This run uses the IHP SG13G2 PDK with a modified .lib file. The gates' delay, capacitance and power values were changed, so the results differ from those of the original IHP SG13G2. The other PDK files (.lef, .gds, wire RC) are unchanged.

## src/rtl/dmem_arbiter.sv

```systemverilog
// Two-port round-robin arbiter and one-cycle access sequencer for the shared
// 128-bit data memory; latches a winning request, drives the memory, returns data/err.
module dmem_arbiter #(
    parameter int ADDR_W = 8,
    parameter int DATA_W = 128,
    parameter int DEPTH  = 129
) (
    input  logic              clk,
    input  logic              rst,

    input  logic              p0_req,
    input  logic              p0_we,
    input  logic [ADDR_W-1:0] p0_addr,
    input  logic [DATA_W-1:0] p0_wdata,
    output logic              p0_gnt,
    output logic              p0_rvalid,
    output logic [DATA_W-1:0] p0_rdata,
    output logic              p0_err,

    input  logic              p1_req,
    input  logic              p1_we,
    input  logic [ADDR_W-1:0] p1_addr,
    input  logic [DATA_W-1:0] p1_wdata,
    output logic              p1_gnt,
    output logic              p1_rvalid,
    output logic [DATA_W-1:0] p1_rdata,
    output logic              p1_err,

    output logic [127:0]      mem_addr,
    output logic [DATA_W-1:0] mem_wdata,
    output logic              mem_we,
    output logic              mem_re,
    input  logic [DATA_W-1:0] mem_rdata
);

    localparam int MEM_AW = 128;

    typedef enum logic {
        IDLE = 1'b0,
        BUSY = 1'b1
    } state_t;

    state_t state, state_nxt;

    logic              last_grant, last_grant_nxt;
    logic              elig0, elig1;
    logic              win_vld, win_port;

    logic              vld_p0;
    logic              port_p0;
    logic              we_p0;
    logic [ADDR_W-1:0] addr_p0;
    logic [DATA_W-1:0] wdata_p0;
    logic              hit_p0;
    logic              rd_fire_p0, err_fire_p0;

    function automatic logic in_range(input logic [ADDR_W-1:0] a);
        return ({{(32-ADDR_W){1'b0}}, a} < DEPTH[31:0]);
    endfunction

    // Arbitration: a port granted this cycle sits out, so its held req is not re-granted.
    always_comb begin
        elig0    = p0_req && !p0_gnt;
        elig1    = p1_req && !p1_gnt;
        win_vld  = elig0 || elig1;
        win_port = elig1;
        if (elig0 && elig1) begin
            win_port = ~last_grant;
        end
    end

    always_ff @(posedge clk) begin
        if (!rst) begin
            state      <= IDLE;
            last_grant <= 1'b1;
        end else begin
            state      <= state_nxt;
            last_grant <= last_grant_nxt;
        end
    end

    always_comb begin
        state_nxt      = state;
        last_grant_nxt = last_grant;
        case (state)
            IDLE, BUSY: begin
                if (win_vld) begin
                    state_nxt      = BUSY;
                    last_grant_nxt = win_port;
                end else begin
                    state_nxt      = IDLE;
                end
            end
            default: state_nxt = IDLE;
        endcase
    end

    // Stage p0: latched request, memory driven while BUSY.
    always_ff @(posedge clk) begin
        if (!rst) begin
            port_p0  <= 1'b0;
            we_p0    <= 1'b0;
            addr_p0  <= '0;
            wdata_p0 <= '0;
        end else if (win_vld) begin
            port_p0  <= win_port;
            we_p0    <= win_port ? p1_we    : p0_we;
            addr_p0  <= win_port ? p1_addr  : p0_addr;
            wdata_p0 <= win_port ? p1_wdata : p0_wdata;
        end
    end

    assign vld_p0      = (state == BUSY);
    assign hit_p0      = in_range(addr_p0);
    assign rd_fire_p0  = vld_p0 && hit_p0 && !we_p0;
    assign err_fire_p0 = vld_p0 && !hit_p0;

    always_comb begin
        p0_gnt    = vld_p0 && !port_p0;
        p1_gnt    = vld_p0 &&  port_p0;
        mem_addr  = {{(MEM_AW-ADDR_W){1'b0}}, addr_p0};
        mem_wdata = wdata_p0;
        mem_we    = vld_p0 && hit_p0 && we_p0 && rst;
        mem_re    = rd_fire_p0;
    end

    // Stage p1: registered read data and response pulses.
    always_ff @(posedge clk) begin
        if (!rst) begin
            p0_rvalid <= 1'b0;
            p1_rvalid <= 1'b0;
            p0_err    <= 1'b0;
            p1_err    <= 1'b0;
            p0_rdata  <= '0;
            p1_rdata  <= '0;
        end else begin
            p0_rvalid <= rd_fire_p0  && !port_p0;
            p1_rvalid <= rd_fire_p0  &&  port_p0;
            p0_err    <= err_fire_p0 && !port_p0;
            p1_err    <= err_fire_p0 &&  port_p0;
            if (rd_fire_p0 && !port_p0) begin
                p0_rdata <= mem_rdata;
            end
            if (rd_fire_p0 && port_p0) begin
                p1_rdata <= mem_rdata;
            end
        end
    end

endmodule

```

## config.mk

```make
export PLATFORM = ihp-sg13g2
export DESIGN_NAME = dmem_arbiter
export DESIGN_NICKNAME = d
export VERILOG_FILES = /design/src/rtl/dmem_arbiter.sv
export SDC_FILE = /design/constraint.sdc
export NUM_CORES = 1
export LEC_CHECK = 0
export ABC_AREA = 0
export BUFFER_PORTS_ARGS = -buffer_cell sg13g2_buf_2
export CORE_MARGIN = 22
export CORE_UTILIZATION = 35
export DETAILED_ROUTE_END_ITERATION = 8
export LIB_FILES = /design/modified/sg13g2_stdcell_typ_1p20V_25C.lib
export PLACE_DENSITY = 0.58
export SKIP_LAST_GASP = 1
export SYNTH_ARGS = -nofsm -noshare
export SYNTH_HDL_FRONTEND = slang
export SYNTH_SLANG_ARGS = --single-unit
```

## constraint.sdc

```tcl
create_clock -name clk -period 3.5 [get_ports clk]
set_input_delay 0.525 -clock clk [delete_from_list [all_inputs] [get_ports clk]]
set_output_delay 0.525 -clock clk [all_outputs]
set_load 0.03 [all_outputs]
```

## ihp-sg13g2_excerpts/config.mk

```make
# Excerpt of ihp-sg13g2/config.mk
# A value set with ?= is a default, which the design's own settings replace.
export DONT_USE_CELLS += \
sg13g2_lgcp_1 \
sg13g2_sighold \
sg13g2_slgcp_1 \
sg13g2_dfrbp_2
export MIN_ROUTING_LAYER    ?= Metal2
export MAX_ROUTING_LAYER    ?= Metal5
```

## ihp-sg13g2_excerpts/tech.lef

```lef
# Excerpt of ihp-sg13g2/lef/sg13g2_tech.lef
LAYER Metal1
  TYPE ROUTING ;
  DIRECTION HORIZONTAL ;
  PITCH 0.42 ;
  WIDTH 0.16 ;
END Metal1
LAYER Metal2
  TYPE ROUTING ;
  DIRECTION VERTICAL ;
  PITCH 0.48 ;
  WIDTH 0.20 ;
END Metal2
LAYER Metal3
  TYPE ROUTING ;
  DIRECTION HORIZONTAL ;
  PITCH 0.42 ;
  WIDTH 0.20 ;
END Metal3
LAYER Metal4
  TYPE ROUTING ;
  DIRECTION VERTICAL ;
  PITCH 0.48 ;
  WIDTH 0.20 ;
END Metal4
LAYER Metal5
  TYPE ROUTING ;
  DIRECTION HORIZONTAL ;
  PITCH 0.42 ;
  WIDTH 0.20 ;
END Metal5
# Excerpt of ihp-sg13g2/lef/sg13g2_stdcell.lef
SITE CoreSite
  CLASS CORE ;
  SIZE 0.48 BY 3.78 ;
END CoreSite
```

## ihp-sg13g2_excerpts/setRC.tcl

```tcl
# Excerpt of ihp-sg13g2/setRC.tcl
# kohm/um and pF/um, for estimates until the routed wires are extracted.
set_layer_rc -layer Metal2 -resistance 2.53519E-03 -capacitance 1.69121E-04
set_layer_rc -layer Metal3 -resistance 1.54329E-03 -capacitance 1.82832E-04
set_layer_rc -layer Metal4 -resistance 6.31424E-04 -capacitance 1.66454E-04
set_layer_rc -layer Metal5 -resistance 6.84051E-04 -capacitance 8.57431E-05
set_wire_rc -signal -resistance 2.07259E-03 -capacitance 1.73072E-04
set_wire_rc -clock -resistance 2.48603E-03 -capacitance 1.44812E-04
```

## ihp-sg13g2_excerpts/modified/cells.lib

```liberty
/* modified .lib (not the original values) */
/* Excerpt of the modified library that the flow read. It holds, for a selection of cell families,
   the type with the most instances after synthesis (run 1). It also covers part of the worst setup
   path after synthesis (run 1). Some of that path's arcs have their delay table, with only the
   index points near the path's slews and loads. Further tables are examples, with their first few
   index points only. Other cells, attributes and tables are omitted. */
/* /design/modified/sg13g2_stdcell_typ_1p20V_25C.lib (modified) */
library (sg13g2_stdcell_typ_1p20V_25C) {
  delay_model : table_lookup;
  capacitive_load_unit (1,pf);
  leakage_power_unit : "1pW";
  time_unit : "1ns";
  voltage_unit : "1V";
  nom_voltage : 1.2;
  power_lut_template (POWER_7x7ds1) {
    variable_1 : input_transition_time;
    variable_2 : total_output_net_capacitance;
  }
  lu_table_template (TIMING_DELAY_7x7ds1) {
    variable_1 : input_net_transition;
    variable_2 : total_output_net_capacitance;
  }
  power_lut_template (passive_POWER_7x1ds1) {
    variable_1 : input_transition_time;
  }
  cell (sg13g2_a21oi_1) {
    area : 9.072;
    cell_leakage_power : 211.782;
    pin (Y) {
      direction : "output";
      function : "!((A1*A2)+B1)";
      max_capacitance : 0.3;
      timing () {
        related_pin : "A1";
        timing_sense : negative_unate;
        timing_type : combinational;
        cell_rise (TIMING_DELAY_7x7ds1) {
          index_1 ("0.0186, 0.0966, 0.174");
          index_2 ("0.001, 0.0234");
          values ( \
            "0.045972, 0.175129", \
            "0.0711948, 0.206939", \
            "0.0850019, 0.233683" \
          );
        }
      }
    }
    pin (A1) {
      direction : "input";
      capacitance : 0.00235086;
    }
    pin (A2) {
      direction : "input";
      capacitance : 0.0023786;
    }
    pin (B1) {
      direction : "input";
      capacitance : 0.00224507;
    }
  }
  cell (sg13g2_and2_1) {
    area : 9.072;
    cell_leakage_power : 291.733;
    pin (X) {
      direction : "output";
      function : "(A*B)";
      max_capacitance : 0.3;
      timing () {
        related_pin : "A";
        timing_sense : positive_unate;
        timing_type : combinational;
        cell_rise (TIMING_DELAY_7x7ds1) {
          index_1 ("0.0186, 0.0966");
          index_2 ("0.001, 0.0234");
          values ( \
            "0.0616567, 0.125626", \
            "0.0915931, 0.156468" \
          );
        }
      }
      internal_power () {
        related_pin : "B";
        rise_power (POWER_7x7ds1) {
          index_1 ("0.0186, 0.0966");
          index_2 ("0.001, 0.0234");
          values ( \
            "0.0111248, 0.0116978", \
            "0.0107738, 0.0112867" \
          );
        }
      }
    }
    pin (A) {
      direction : "input";
      capacitance : 0.00244086;
    }
    pin (B) {
      direction : "input";
      capacitance : 0.00243468;
    }
  }
  cell (sg13g2_buf_1) {
    area : 7.2576;
    cell_leakage_power : 243.801;
    pin (X) {
      direction : "output";
      function : "A";
      max_capacitance : 0.3;
      timing () {
        related_pin : "A";
        timing_sense : positive_unate;
        timing_type : combinational;
        cell_fall (TIMING_DELAY_7x7ds1) {
          index_1 ("0.0186, 0.0966");
          index_2 ("0.001, 0.0234, 0.039, 0.0648");
          values ( \
            "0.061657, 0.126232, 0.167046, 0.234197", \
            "0.100013, 0.166299, 0.207189, 0.274394" \
          );
        }
      }
    }
    pin (A) {
      direction : "input";
      capacitance : 0.00196915;
    }
  }
  cell (sg13g2_buf_2) {
    area : 9.072;
    pin (X) {
      direction : "output";
      function : "A";
      max_capacitance : 0.6;
      timing () {
        related_pin : "A";
        timing_sense : positive_unate;
        timing_type : combinational;
        cell_rise (TIMING_DELAY_7x7ds1) {
          index_1 ("0.0186, 0.0966");
          index_2 ("0.001, 0.0468");
          values ( \
            "0.0655999, 0.147656", \
            "0.109405, 0.192726" \
          );
        }
      }
    }
    pin (A) {
      direction : "input";
      capacitance : 0.00227876;
    }
  }
  cell (sg13g2_dfrbpq_1) {
    area : 48.9888;
    cell_leakage_power : 990.401;
    pin (Q) {
      direction : "output";
      function : "IQ";
      max_capacitance : 0.3;
      timing () {
        related_pin : "CLK";
        timing_sense : non_unate;
        timing_type : rising_edge;
        cell_rise (TIMING_DELAY_7x7ds1) {
          index_1 ("0.0186, 0.0966");
          index_2 ("0.001, 0.0234, 0.039");
          values ( \
            "0.161001, 0.228203, 0.272818", \
            "0.199699, 0.267493, 0.312228" \
          );
        }
      }
    }
    pin (CLK) {
      direction : "input";
      capacitance : 0.0026312;
      internal_power () {
        rise_power (passive_POWER_7x1ds1) {
          index_1 ("0.0186, 0.0966");
          values ( \
            "0.0187796, 0.0181228" \
          );
        }
      }
    }
    pin (D) {
      direction : "input";
      capacitance : 0.00134864;
    }
    pin (RESET_B) {
      direction : "input";
      capacitance : 0.00483233;
    }
    ff (IQ,IQN) {
      clear : "RESET_B'";
      clocked_on : "CLK";
      next_state : "D";
    }
  }
  cell (sg13g2_inv_1) {
    area : 5.4432;
    cell_leakage_power : 91.3546;
    pin (Y) {
      direction : "output";
      function : "!(A)";
      max_capacitance : 0.3;
      timing () {
        related_pin : "A";
        timing_sense : negative_unate;
        timing_type : combinational;
        cell_fall (TIMING_DELAY_7x7ds1) {
          index_1 ("0.0186, 0.0966");
          index_2 ("0.001, 0.0234");
          values ( \
            "0.0316152, 0.114716", \
            "0.0630979, 0.187382" \
          );
        }
      }
    }
    pin (A) {
      direction : "input";
      capacitance : 0.00229396;
    }
  }
  cell (sg13g2_mux2_1) {
    area : 18.144;
    cell_leakage_power : 325.167;
    pin (X) {
      direction : "output";
      function : "(!S*A0)+(S*A1)";
      max_capacitance : 0.3;
      timing () {
        related_pin : "A0";
        timing_sense : positive_unate;
        timing_type : combinational;
        cell_rise (TIMING_DELAY_7x7ds1) {
          index_1 ("0.0186, 0.0966, 0.174");
          index_2 ("0.001, 0.0234, 0.039");
          values ( \
            "0.115866, 0.219437, 0.284538", \
            "0.16795, 0.272008, 0.337251", \
            "0.203392, 0.308761, 0.374213" \
          );
        }
      }
      internal_power () {
        related_pin : "S";
        rise_power (POWER_7x7ds1) {
          index_1 ("0.0186, 0.0966");
          index_2 ("0.001, 0.0234, 0.039");
          values ( \
            "0.0121629, 0.0126729, 0.0127097", \
            "0.0120405, 0.0125246, 0.0126029" \
          );
        }
      }
    }
    pin (A0) {
      direction : "input";
      capacitance : 0.00230786;
    }
    pin (A1) {
      direction : "input";
      capacitance : 0.00239423;
    }
    pin (S) {
      direction : "input";
      capacitance : 0.00419176;
    }
  }
  cell (sg13g2_nand2_1) {
    area : 7.2576;
    cell_leakage_power : 99.9321;
    pin (Y) {
      direction : "output";
      function : "!(A*B)";
      max_capacitance : 0.3;
      timing () {
        related_pin : "A";
        timing_sense : negative_unate;
        timing_type : combinational;
        cell_rise (TIMING_DELAY_7x7ds1) {
          index_1 ("0.0186, 0.0966");
          index_2 ("0.001, 0.0234");
          values ( \
            "0.0329411, 0.125947", \
            "0.0633731, 0.187794" \
          );
        }
      }
    }
    pin (A) {
      direction : "input";
      capacitance : 0.00317452;
    }
    pin (B) {
      direction : "input";
      capacitance : 0.00327593;
    }
  }
  cell (sg13g2_nor2_1) {
    area : 7.2576;
    cell_leakage_power : 94.5328;
    pin (Y) {
      direction : "output";
      function : "!(A+B)";
      max_capacitance : 0.3;
    }
    pin (A) {
      direction : "input";
      capacitance : 0.00334475;
    }
    pin (B) {
      direction : "input";
      capacitance : 0.00321097;
    }
  }
  cell (sg13g2_nor4_1) {
    area : 10.8864;
    pin (Y) {
      direction : "output";
      function : "!(A+B+C+D)";
      max_capacitance : 0.3;
      timing () {
        related_pin : "C";
        timing_sense : negative_unate;
        timing_type : combinational;
        cell_rise (TIMING_DELAY_7x7ds1) {
          index_1 ("0.0186, 0.0966, 0.174");
          index_2 ("0.0234, 0.039");
          values ( \
            "0.41923, 0.630039", \
            "0.448945, 0.660484", \
            "0.477098, 0.688802" \
          );
        }
      }
    }
    pin (A) {
      direction : "input";
      capacitance : 0.00328543;
    }
    pin (B) {
      direction : "input";
      capacitance : 0.0033033;
    }
    pin (C) {
      direction : "input";
      capacitance : 0.00326956;
    }
    pin (D) {
      direction : "input";
      capacitance : 0.00311585;
    }
  }
  cell (sg13g2_o21ai_1) {
    area : 9.072;
    cell_leakage_power : 164.632;
    pin (Y) {
      direction : "output";
      function : "!((A1+A2)*B1)";
      max_capacitance : 0.3;
      timing () {
        related_pin : "A1";
        timing_sense : negative_unate;
        timing_type : combinational;
        cell_rise (TIMING_DELAY_7x7ds1) {
          index_1 ("0.0186, 0.0966");
          index_2 ("0.001, 0.0234, 0.039");
          values ( \
            "0.0728572, 0.243753, 0.360773", \
            "0.10393, 0.279075, 0.396402" \
          );
        }
      }
    }
    pin (A1) {
      direction : "input";
      capacitance : 0.00330412;
    }
    pin (A2) {
      direction : "input";
      capacitance : 0.00327379;
    }
    pin (B1) {
      direction : "input";
      capacitance : 0.00314544;
    }
  }
  cell (sg13g2_or3_1) {
    area : 12.7008;
    cell_leakage_power : 263.354;
    pin (X) {
      direction : "output";
      function : "(A+B+C)";
      max_capacitance : 0.3;
      timing () {
        related_pin : "A";
        timing_sense : positive_unate;
        timing_type : combinational;
        cell_rise (TIMING_DELAY_7x7ds1) {
          index_1 ("0.0186, 0.0966");
          index_2 ("0.001, 0.0234");
          values ( \
            "0.100708, 0.206227", \
            "0.16449, 0.270624" \
          );
        }
      }
    }
    pin (A) {
      direction : "input";
      capacitance : 0.00311308;
    }
    pin (B) {
      direction : "input";
      capacitance : 0.00303316;
    }
    pin (C) {
      direction : "input";
      capacitance : 0.0028837;
    }
  }
  cell (sg13g2_tiehi) {
    area : 7.2576;
    cell_leakage_power : 76.0666;
    pin (L_HI) {
      direction : "output";
      function : "1";
    }
  }
}
```

Results with the modified .lib:
# == Cells and area after synthesis (run 1), for the excerpt's cell types ==
# synth_cell_usage
cell,n,area_um2
dfrbpq_1,400,19595.5
and2_1,385,3492.7
mux2_1,257,4663.0
buf_1,181,1313.6
inv_1,142,772.9
a21oi_1,139,1261.0
nand2_1,138,1001.5
buf_2,29,263.1
nor2_1,5,36.3
o21ai_1,2,18.1
or3_1,1,12.7
nor4_1,1,10.9
tiehi,1,7.3
types not in the excerpt (17),222,3717.7
total,1903,36166.4

# == Cell delays on the worst setup path before layout (run 1) ==
# Ideal clock, no wire load.
# synth_path_start
kind,in2out
input_arrival_ns,0.5250
# synth_path_arcs
cell,pins,edges,input_slew_ns,fanout,load_cap_pF,cell_delay_ns,out_arrival_ns
buf_2,A -> X,rise -> rise,0.0000,7,0.0143,0.0789,0.6039
inv_1,A -> Y,rise -> fall,0.0470,2,0.0039,0.0557,0.6596
buf_1,A -> X,fall -> fall,0.0382,7,0.0136,0.1079,0.7675
buf_1,A -> X,fall -> fall,0.0603,10,0.0252,0.1523,0.9198
nor4_1,C -> Y,fall -> rise,0.0999,1,0.0300,0.5396,1.4594
# synth_path_end
t_arrival_ns,1.4594
required_ns,2.9750
slack_ns,1.5156

Results with the modified .lib:
==> flow_summary.json, run 1 <==
{
  "grt_usage": 0.1044,
  "antenna_found_initial": 0,
  "fillerInstances": 6020,
  "final-instance-count-excl-fill": 3241,
  "diodes": 0,
  "synth-seq-cells": 400,
  "place_hpwl_um": 96670,
  "drv_cap": 0,
  "hold_class": "flop to flop",
  "clk_path_buf_depth": 3,
  "syn_inst": 1903,
  "worstMarginPinSlew_ns": 0.5418,
  "use_metal3": 0.1678,
  "fmaxAchievable_mhz": 447.7,
  "io_buffer_count": 805,
  "grt_pass1_vias": 18118,
  "cts.reportedPaths.clkPinSlew_ns": 0.03,
  "wl_per_cell_um": 34.59,
  "drtIter0Drc": 931,
  "final_nets": 3643,
  "cts_made_buffers": 59,
  "grt-busiest-layer": "Metal2",
  "grt_max_degree": 9,
  "layout-area-overhead-vs-synth_pct": 34.70,
  "finalSetupTns_ns": 0,
  "cts_tree": "done",
  "finalHoldViolations": 0,
  "final_util": 0.4778,
  "start_util": 0.3547,
  "relSlewSlack": 0.7839,
  "cts_root_buf": "buf_16",
  "post-route-period-util": 0.6382,
  "core_area_mm2": 0.1020,
  "fin_skew_ns": 0.007969,
  "insertion_delay_ns": 0.34,
  "setup.worst_path.end_class": "flop",
  "synth.avg_cell_area_um2": 19.00,
  "crit_path_start_kind": "flop",
  "dp_slack_ns": 1.075,
  "use_metal4": 0.0009240,
  "p_total_mw": 18.39,
  "status": "finished, final reports clean",
  "ant_nets": 0,
  "wl_um": 112100,
  "layout_min_cycle_time_ns": 2.234,
  "layout_setup_ws_ns": 1.266,
  "clock_sinks": 400,
  "dpl-instance-area_mm2": 0.04577,
  "yosysUniqueCellTypes": 30,
  "h-tree-depth": 3,
  "final-setup-viol-count": 0,
  "postCtsSetupRepairBufs": 0,
  "die_w_um": 365.5,
  "dieHeight_um": 365.5,
  "grt.overflow.total": 0,
  "crit_type": "flop to flop",
  "critical_path_arrival_ns": 2.44,
  "drv_slew": 0,
  "layout_commonest_cell": "buf_2",
  "drc": 0,
  "via_count": 16969,
  "cts_resized": 0,
  "ctsHoldBuffers": 0,
  "cp_max_fo": 8,
  "final_cell_area_mm2": 0.04872,
  "grtUsagemetal2": 0.2577,
  "die_area_mm2": 0.1336,
  "syn_area_mm2": 0.03617,
  "p_leak_nw": 5163,
  "whs_ns": 0.3231,
  "power_density_mw_per_mm2": 377.4,
  "tap_cells": 0,
  "ys_warn_count": 1,
  "firstDrtPassIters": 4,
  "grt_pass1_wl_um": 153800,
  "rsz0062_at_grt": "no",
  "ir_drop_mv": 23.50,
  "required_ns": 3.71,
  "final_cell_mix": "buf_2 (811), dfrbpq_1 (400), tiehi (400)",
  "dp_cells": 3176,
  "io_pins": 926,
  "drv_fanout": 0,
  "row_count": 84,
  "drive_above_1_share": 0.2712,
  "finalWeightedCongestion": 0.6455,
  "routed_via_density": 5.236,
  "yosysSeqAreaShare": 0.5418
}
path summary, 6_finish.rpt:
kind | from | slack (ns) | depth (start not counted) | end
setup / recovery | addr_p0[3]$_SDFFE_PN0P_ | 1.27 | 7 | p1_rdata[99]$_SDFFE_PN0P_
hold reg to reg | mem_wdata[85]$_SDFFE_PN0P_ | 0.32 | 2 | mem_wdata[85]$_SDFFE_PN0P_
setup reg to reg | addr_p0[3]$_SDFFE_PN0P_ | 1.27 | 7 | p1_rdata[99]$_SDFFE_PN0P_
hold / removal | mem_wdata[85]$_SDFFE_PN0P_ | 0.32 | 2 | mem_wdata[85]$_SDFFE_PN0P_
Yosys cell counts (all sizes together):
cell type    n  area (µm²)
dfrbpq     400       19600
and2       385        3493
buf        280        3141
mux2       257        4663
inv        142       772.9
a21oi      140        1276
nand2      139        1012
a221oi     136        1974
nor2         5       36.29
nor3         3       27.22
nand3        2       18.14
nor4         2       32.66
o21ai        2       18.14
a21o         1       12.70
and3         1       12.70
and4         1       14.52
nand2b       1       9.072
nand3b       1       12.70
nor2b        1       9.072
or2          1       9.072
or3          1       12.70
tiehi        1       7.258
tielo        1       7.258
where the power goes:
group          total [mW]  switching [mW]  internal, mW
Clock                5.43            1.33          4.09
Combinational        1.72           0.928         0.795
Sequential           11.2           0.101          11.1
area by class of cell:
class	count	area (µm²)	share of cell area
multi-input combinational	1079	12640	0.2595
inverter	142	772.9	0.01587
timing repair buffer	1035	8983	0.1844
clock buffer	65	2948	0.06052
tie	520	3774	0.07747
sequential	400	19600	0.4022
kinds of logic after synthesis:
| family | share of synthesized area |
|---|---|
| and+or+nand+nor | 0.1299 |
| DFF | 0.5418 |
| buffers and inverters | 0.1082 |
| muxes | 0.1289 |
| AOI/OAI and AO/OA | 0.09070 |
| other | 0.0004013 |
layer usage:
| layer | vias to the layer above | routed length, µm |
|---|---|---|
| Metal1 | 8733 | - |
| Metal2 | 7956 | 60210 |
| Metal3 | 276 | 49950 |
| Metal4 | 4 | 1913 |
| Metal5 | - | 39 |
sequential cells by signal, indices dropped and copies added (netlist names):
signal,count
p1_rdata,128
we_p0,1
last_grant,1
state,1
mem_wdata,128
p1_rvalid,1
p0_rvalid,1
p0_err,1
p1_err,1
addr_p0,8
p0_rdata,128
port_p0,1
worst max-delay path, stage by stage (launching register included):
cell	delay, ns
dfrbpq_1	0.20
nor4_2	0.20
a21oi_2	0.18
or3_1	0.45
buf_1	0.29
buf_1	0.26
buf_1	0.25
mux2_1	0.27
(Power assumes the default switching activity.)
==> run 2: changes to the inputs <==
clock period = 2.2 ns   (was 3.5 ns; I/O delays follow)
Results with the modified .lib:
==> flow_summary.json, run 2 (synthesis gave the netlist of run 1 again) <==
{
  "p_int_mw": 25.51,
  "dp_cells": 3200,
  "cpPeakStageDelay_ns": 0.27,
  "final_cell_area_mm2": 0.04893,
  "cp_cell_sequence": "nor4_2, a21oi_2, or3_1, buf_2, buf_1, buf_1, mux2_1",
  "clock_sinks": 400,
  "cp.depth": 7,
  "grt-busiest-layer": "Metal2",
  "critical_path_arrival_ns": 2.10,
  "drv_slew": 0,
  "relSlewSlack": 0.8847,
  "wl_per_cell_um": 34.60,
  "swShare": 0.1280,
  "finalHoldViolations": 0,
  "final_cell_mix": "buf_2 (834), dfrbpq_1 (400), tiehi (400)",
  "grt_pass1_wl_um": 154400,
  "finalSetupTns_ns": 0,
  "row_count": 84,
  "crit_end": "p1_rdata[120]$_SDFFE_PN0P_",
  "firstDrtPassIters": 5,
  "grt_pass1_vias": 18148,
  "required_ns": 2.41,
  "die_w_um": 365.5,
  "dieHeight_um": 365.5,
  "clk_path_buf_depth": 3,
  "cts_tree": "done",
  "p_seq_frac": 0.611,
  "status": "finished, final reports clean",
  "insertion_delay_ns": 0.34,
  "hold_depth": 3,
  "via_count": 17023,
  "grtUsagemetal2": 0.2584,
  "path_common_cell": "buf_1",
  "fillerInstances": 5995,
  "grt.overflow.total": 0,
  "setup.worst_path.end_class": "flop",
  "cts_root_buf": "buf_16",
  "power_density_mw_per_mm2": 597.9,
  "worstMarginPinSlew_ns": 0.2890,
  "postCtsSetupRepairBufs": 0,
  "dp_slack_ns": 0.2508,
  "pwr-share-comb": 0.094,
  "antenna_found_initial": 0,
  "ant_nets": 0,
  "drv_fanout": 0,
  "hold_class": "input port to flop",
  "use_metal4": 0.001529,
  "crit_slowest_cell": "mux2_1",
  "cp_max_fo": 8,
  "dpl-instance-area_mm2": 0.04598,
  "final-instance-count-excl-fill": 3265,
  "layout_commonest_cell": "buf_2",
  "drv_cap": 0,
  "rr_startpoint": "addr_p0[3]$_SDFFE_PN0P_",
  "p_clk_frac": 0.294,
  "crit_family": "buffers and inverters",
  "whs_ns": 0.1951,
  "layout_min_cycle_time_ns": 1.897,
  "r2r_setup_slack_ns": 0.30,
  "layout_setup_ws_ns": 0.3030,
  "worst-path-buf-inv": 3,
  "core_area_mm2": 0.1020,
  "place_hpwl_um": 97960,
  "cts.reportedPaths.clkPinSlew_ns": 0.03,
  "wl_um": 113000,
  "cts_resized": 0,
  "drive_above_1_share": 0.2763,
  "fmaxAchievable_mhz": 527.1,
  "critPathLaunch": "addr_p0[3]$_SDFFE_PN0P_",
  "cts_made_buffers": 59,
  "crit_type": "flop to flop",
  "fin_skew_ns": 0.01279,
  "layout-area-overhead-vs-synth_pct": 35.30,
  "h-tree-depth": 3,
  "io_buffer_count": 805,
  "p_total_mw": 29.26,
  "use_metal3": 0.1690,
  "grt_max_degree": 9,
  "r2r_cells": 7,
  "p_leak_nw": 5158,
  "crit_path_start_kind": "flop",
  "io_pins": 926,
  "r2r_end": "p1_rdata[120]$_SDFFE_PN0P_",
  "start_util": 0.3547,
  "drtIter0Drc": 812,
  "post-route-period-util": 0.8623,
  "ctsHoldBuffers": 0,
  "diodes": 0,
  "p_switching_mw": 3.744,
  "die_area_mm2": 0.1336,
  "routed_via_density": 5.214,
  "final_util": 0.4799,
  "rsz0062_at_grt": "no",
  "tap_cells": 0,
  "ir_drop_mv": 11.97,
  "final_nets": 3667,
  "grt_usage": 0.1050,
  "drc": 0,
  "final-setup-viol-count": 0,
  "finalWeightedCongestion": 0.6466
}
==> run 2: metal layers <==
layer | up-vias | routed length [µm]
Metal1 | 8766 | -
Metal2 | 7950 | 60400
Metal3 | 305 | 50350
Metal4 | 2 | 2215
Metal5 | - | 14
==> run 2: worst min path at each step <==
stage	from	slack (ns)	end
2_1_floorplan	last_grant$_SDFFE_PN1P_	0.34	last_grant$_SDFFE_PN1P_
3_3_place_gp	mem_wdata[44]$_SDFFE_PN0P_	0.31	mem_wdata[44]$_SDFFE_PN0P_
3_5_place_dp	mem_wdata[123]$_SDFFE_PN0P_	0.31	mem_wdata[123]$_SDFFE_PN0P_
4_1_cts	p1_wdata[11]	0.12	mem_wdata[11]$_SDFFE_PN0P_
5_1_grt	p1_wdata[1]	0.12	mem_wdata[1]$_SDFFE_PN0P_
6_report	p1_wdata[11]	0.20	mem_wdata[11]$_SDFFE_PN0P_
==> run 2: cell type report <==
type,instances,area [µm²],area share
Clock buffer,65,2948,0.06025
Inverter,142,772.9,0.01580
Multi-Input combinational cell,1079,12640,0.2584
Sequential cell,400,19600,0.4005
Tie cell,520,3774,0.07713
Timing Repair Buffer,1059,9199,0.1880
==> run 2: worst min-delay path, stage by stage <==
cell,delay [ns]
buf_2,0.07
nand2_1,0.04
a221oi_1,0.05
==> run 2: power by group through the flow <==
stage               combinational, mW  clock, mW  sequential, mW
finish                           2.76       8.61            17.9
global route                     2.96       8.93            17.9
CTS                              2.75       8.67            17.9
detailed placement               2.74          0            18.0
global placement                 2.72          0            18.0
floorplan                        1.36          0            18.4
==> run 3: changes to the inputs <==
CORE_UTILIZATION = 50   (was 35)
PLACE_DENSITY = 0.8   (was 0.58)
Results with the modified .lib:
==> flow_summary.json, run 3 (synthesis gave the netlist of run 1 again) <==
{
  "rr_startpoint": "addr_p0[3]$_SDFFE_PN0P_",
  "cp_cell_sequence": "nor4_2, a21oi_2, or3_1, buf_2, buf_1, mux2_1",
  "grt.overflow.total": 0,
  "setup.worst_path.end_class": "flop",
  "drtIter0Drc": 1114,
  "firstDrtPassIters": 4,
  "antenna_found_initial": 0,
  "crit_type": "flop to flop",
  "grt_max_degree": 9,
  "diodes": 0,
  "post-route-period-util": 0.8519,
  "cts.reportedPaths.clkPinSlew_ns": 0.03,
  "grt_usage": 0.1394,
  "drv_cap": 0,
  "required_ns": 2.46,
  "layout_min_cycle_time_ns": 1.874,
  "start_util": 0.5085,
  "place_hpwl_um": 94430,
  "dieHeight_um": 312.9,
  "clk_path_buf_depth": 3,
  "clock_sinks": 400,
  "drive_above_1_share": 0.2728,
  "ir_drop_mv": 38.48,
  "io_buffer_count": 805,
  "p_leak_nw": 2718,
  "fin_skew_ns": 0.01423,
  "layout-area-overhead-vs-synth_pct": 34.40,
  "final_nets": 3653,
  "ant_nets": 0,
  "power_density_mw_per_mm2": 589.7,
  "cts_tree": "done",
  "routed_via_density": 5.382,
  "drv_fanout": 0,
  "cts_root_buf": "buf_8",
  "row_count": 70,
  "wl_per_cell_um": 33.66,
  "cp_max_fo": 8,
  "fmaxAchievable_mhz": 533.6,
  "postCtsSetupRepairBufs": 0,
  "crit_path_start_kind": "flop",
  "critPathLaunch": "addr_p0[3]$_SDFFE_PN0P_",
  "drc": 0,
  "cts_made_buffers": 59,
  "final-setup-viol-count": 0,
  "grt_pass1_wl_um": 151400,
  "grt_pass1_vias": 17908,
  "worstMarginPinSlew_ns": 0.3308,
  "io_pins": 926,
  "core_area_mm2": 0.07112,
  "cts_resized": 0,
  "insertion_delay_ns": 0.40,
  "crit_family": "simple AND/OR/NAND/NOR gates",
  "finalSetupTns_ns": 0,
  "final_cell_mix": "buf_2 (819), dfrbpq_1 (400), tiehi (400)",
  "final_util": 0.6834,
  "drv_slew": 0,
  "tap_cells": 0,
  "die_w_um": 312.9,
  "hold_class": "input port to flop",
  "layout_commonest_cell": "buf_2",
  "critical_path_arrival_ns": 2.14,
  "status": "finished, final reports clean",
  "cpPeakStageDelay_ns": 0.44,
  "via_count": 17496,
  "rsz0062_at_grt": "no",
  "relSlewSlack": 0.8681,
  "finalWeightedCongestion": 0.6407,
  "ctsHoldBuffers": 0,
  "hold_start": "p1_wdata[21]",
  "die_area_mm2": 0.09793,
  "h-tree-depth": 3,
  "crit_slowest_cell": "or3_1",
  "finalHoldViolations": 0,
  "wl_um": 109400,
  "worst-path-buf-inv": 2
}
[run 3: changes by cell type in the layout (fill, tap and decap cells not counted)]
cell    before  now
buf_2      834  819
buf_1      225  226
buf_16      65   56
buf_8        0    9
[run 3: where the power goes]
part	total (mW)	switching, mW	internal [mW]
registers	17.9	0.167	17.7
logic	2.77	1.49	1.27
clock network	8.02	2.00	6.02
total	28.7	3.66	25.0
[run 3: final cells by class]
| type | count | area (µm²) |
|---|---|---|
| tie cells | 520 | 3774 |
| inverters | 142 | 772.9 |
| multi-input cells | 1079 | 12640 |
| flip-flops and latches | 400 | 19600 |
| fillers | 3296 | 22520 |
| clock buffers | 65 | 2752 |
| repair buffers | 1045 | 9070 |
[run 3: worst register-to-register path, stage by stage, from the launching register on]
cell and delay, ns:
dfrbpq_1 0.20, nor4_2 0.18, a21oi_2 0.13, or3_1 0.44, buf_2 0.24, buf_1 0.25, mux2_1 0.29
[run 3: routing by layer]
metal	up-vias	wire length [µm]	GRT usage
Metal5	-	101	0
Metal4	8	5329	0.008228
Metal3	564	47270	0.2169
Metal2	8178	56720	0.3466
Metal1	8746	-	-
[run 3: final timing paths]
kind,to,slack [ns],cells past startpoint
setup / recovery,p1_rdata[100]$_SDFFE_PN0P_,0.33,6
hold / removal,mem_wdata[21]$_SDFFE_PN0P_,0.13,3
setup reg to reg,p1_rdata[100]$_SDFFE_PN0P_,0.33,6
hold reg to reg,mem_wdata[74]$_SDFFE_PN0P_,0.33,2
[run 3: stage by stage]
stage	hold slack [ns]	setup slack [ns]	cell area (µm²)	std cells	total power [mW]
after CTS	0.07310	0.2890	48610	3251	28.65
after detailed placement	0.3160	0.2949	45860	3186	20.74
final	0.1300	0.3258	48610	3251	28.66
after global placement	0.3105	0.3318	45860	3186	20.68
after floorplan	0.3449	0.6056	39930	2421	19.76
after global routing	0.06737	0.1835	48610	3251	29.12
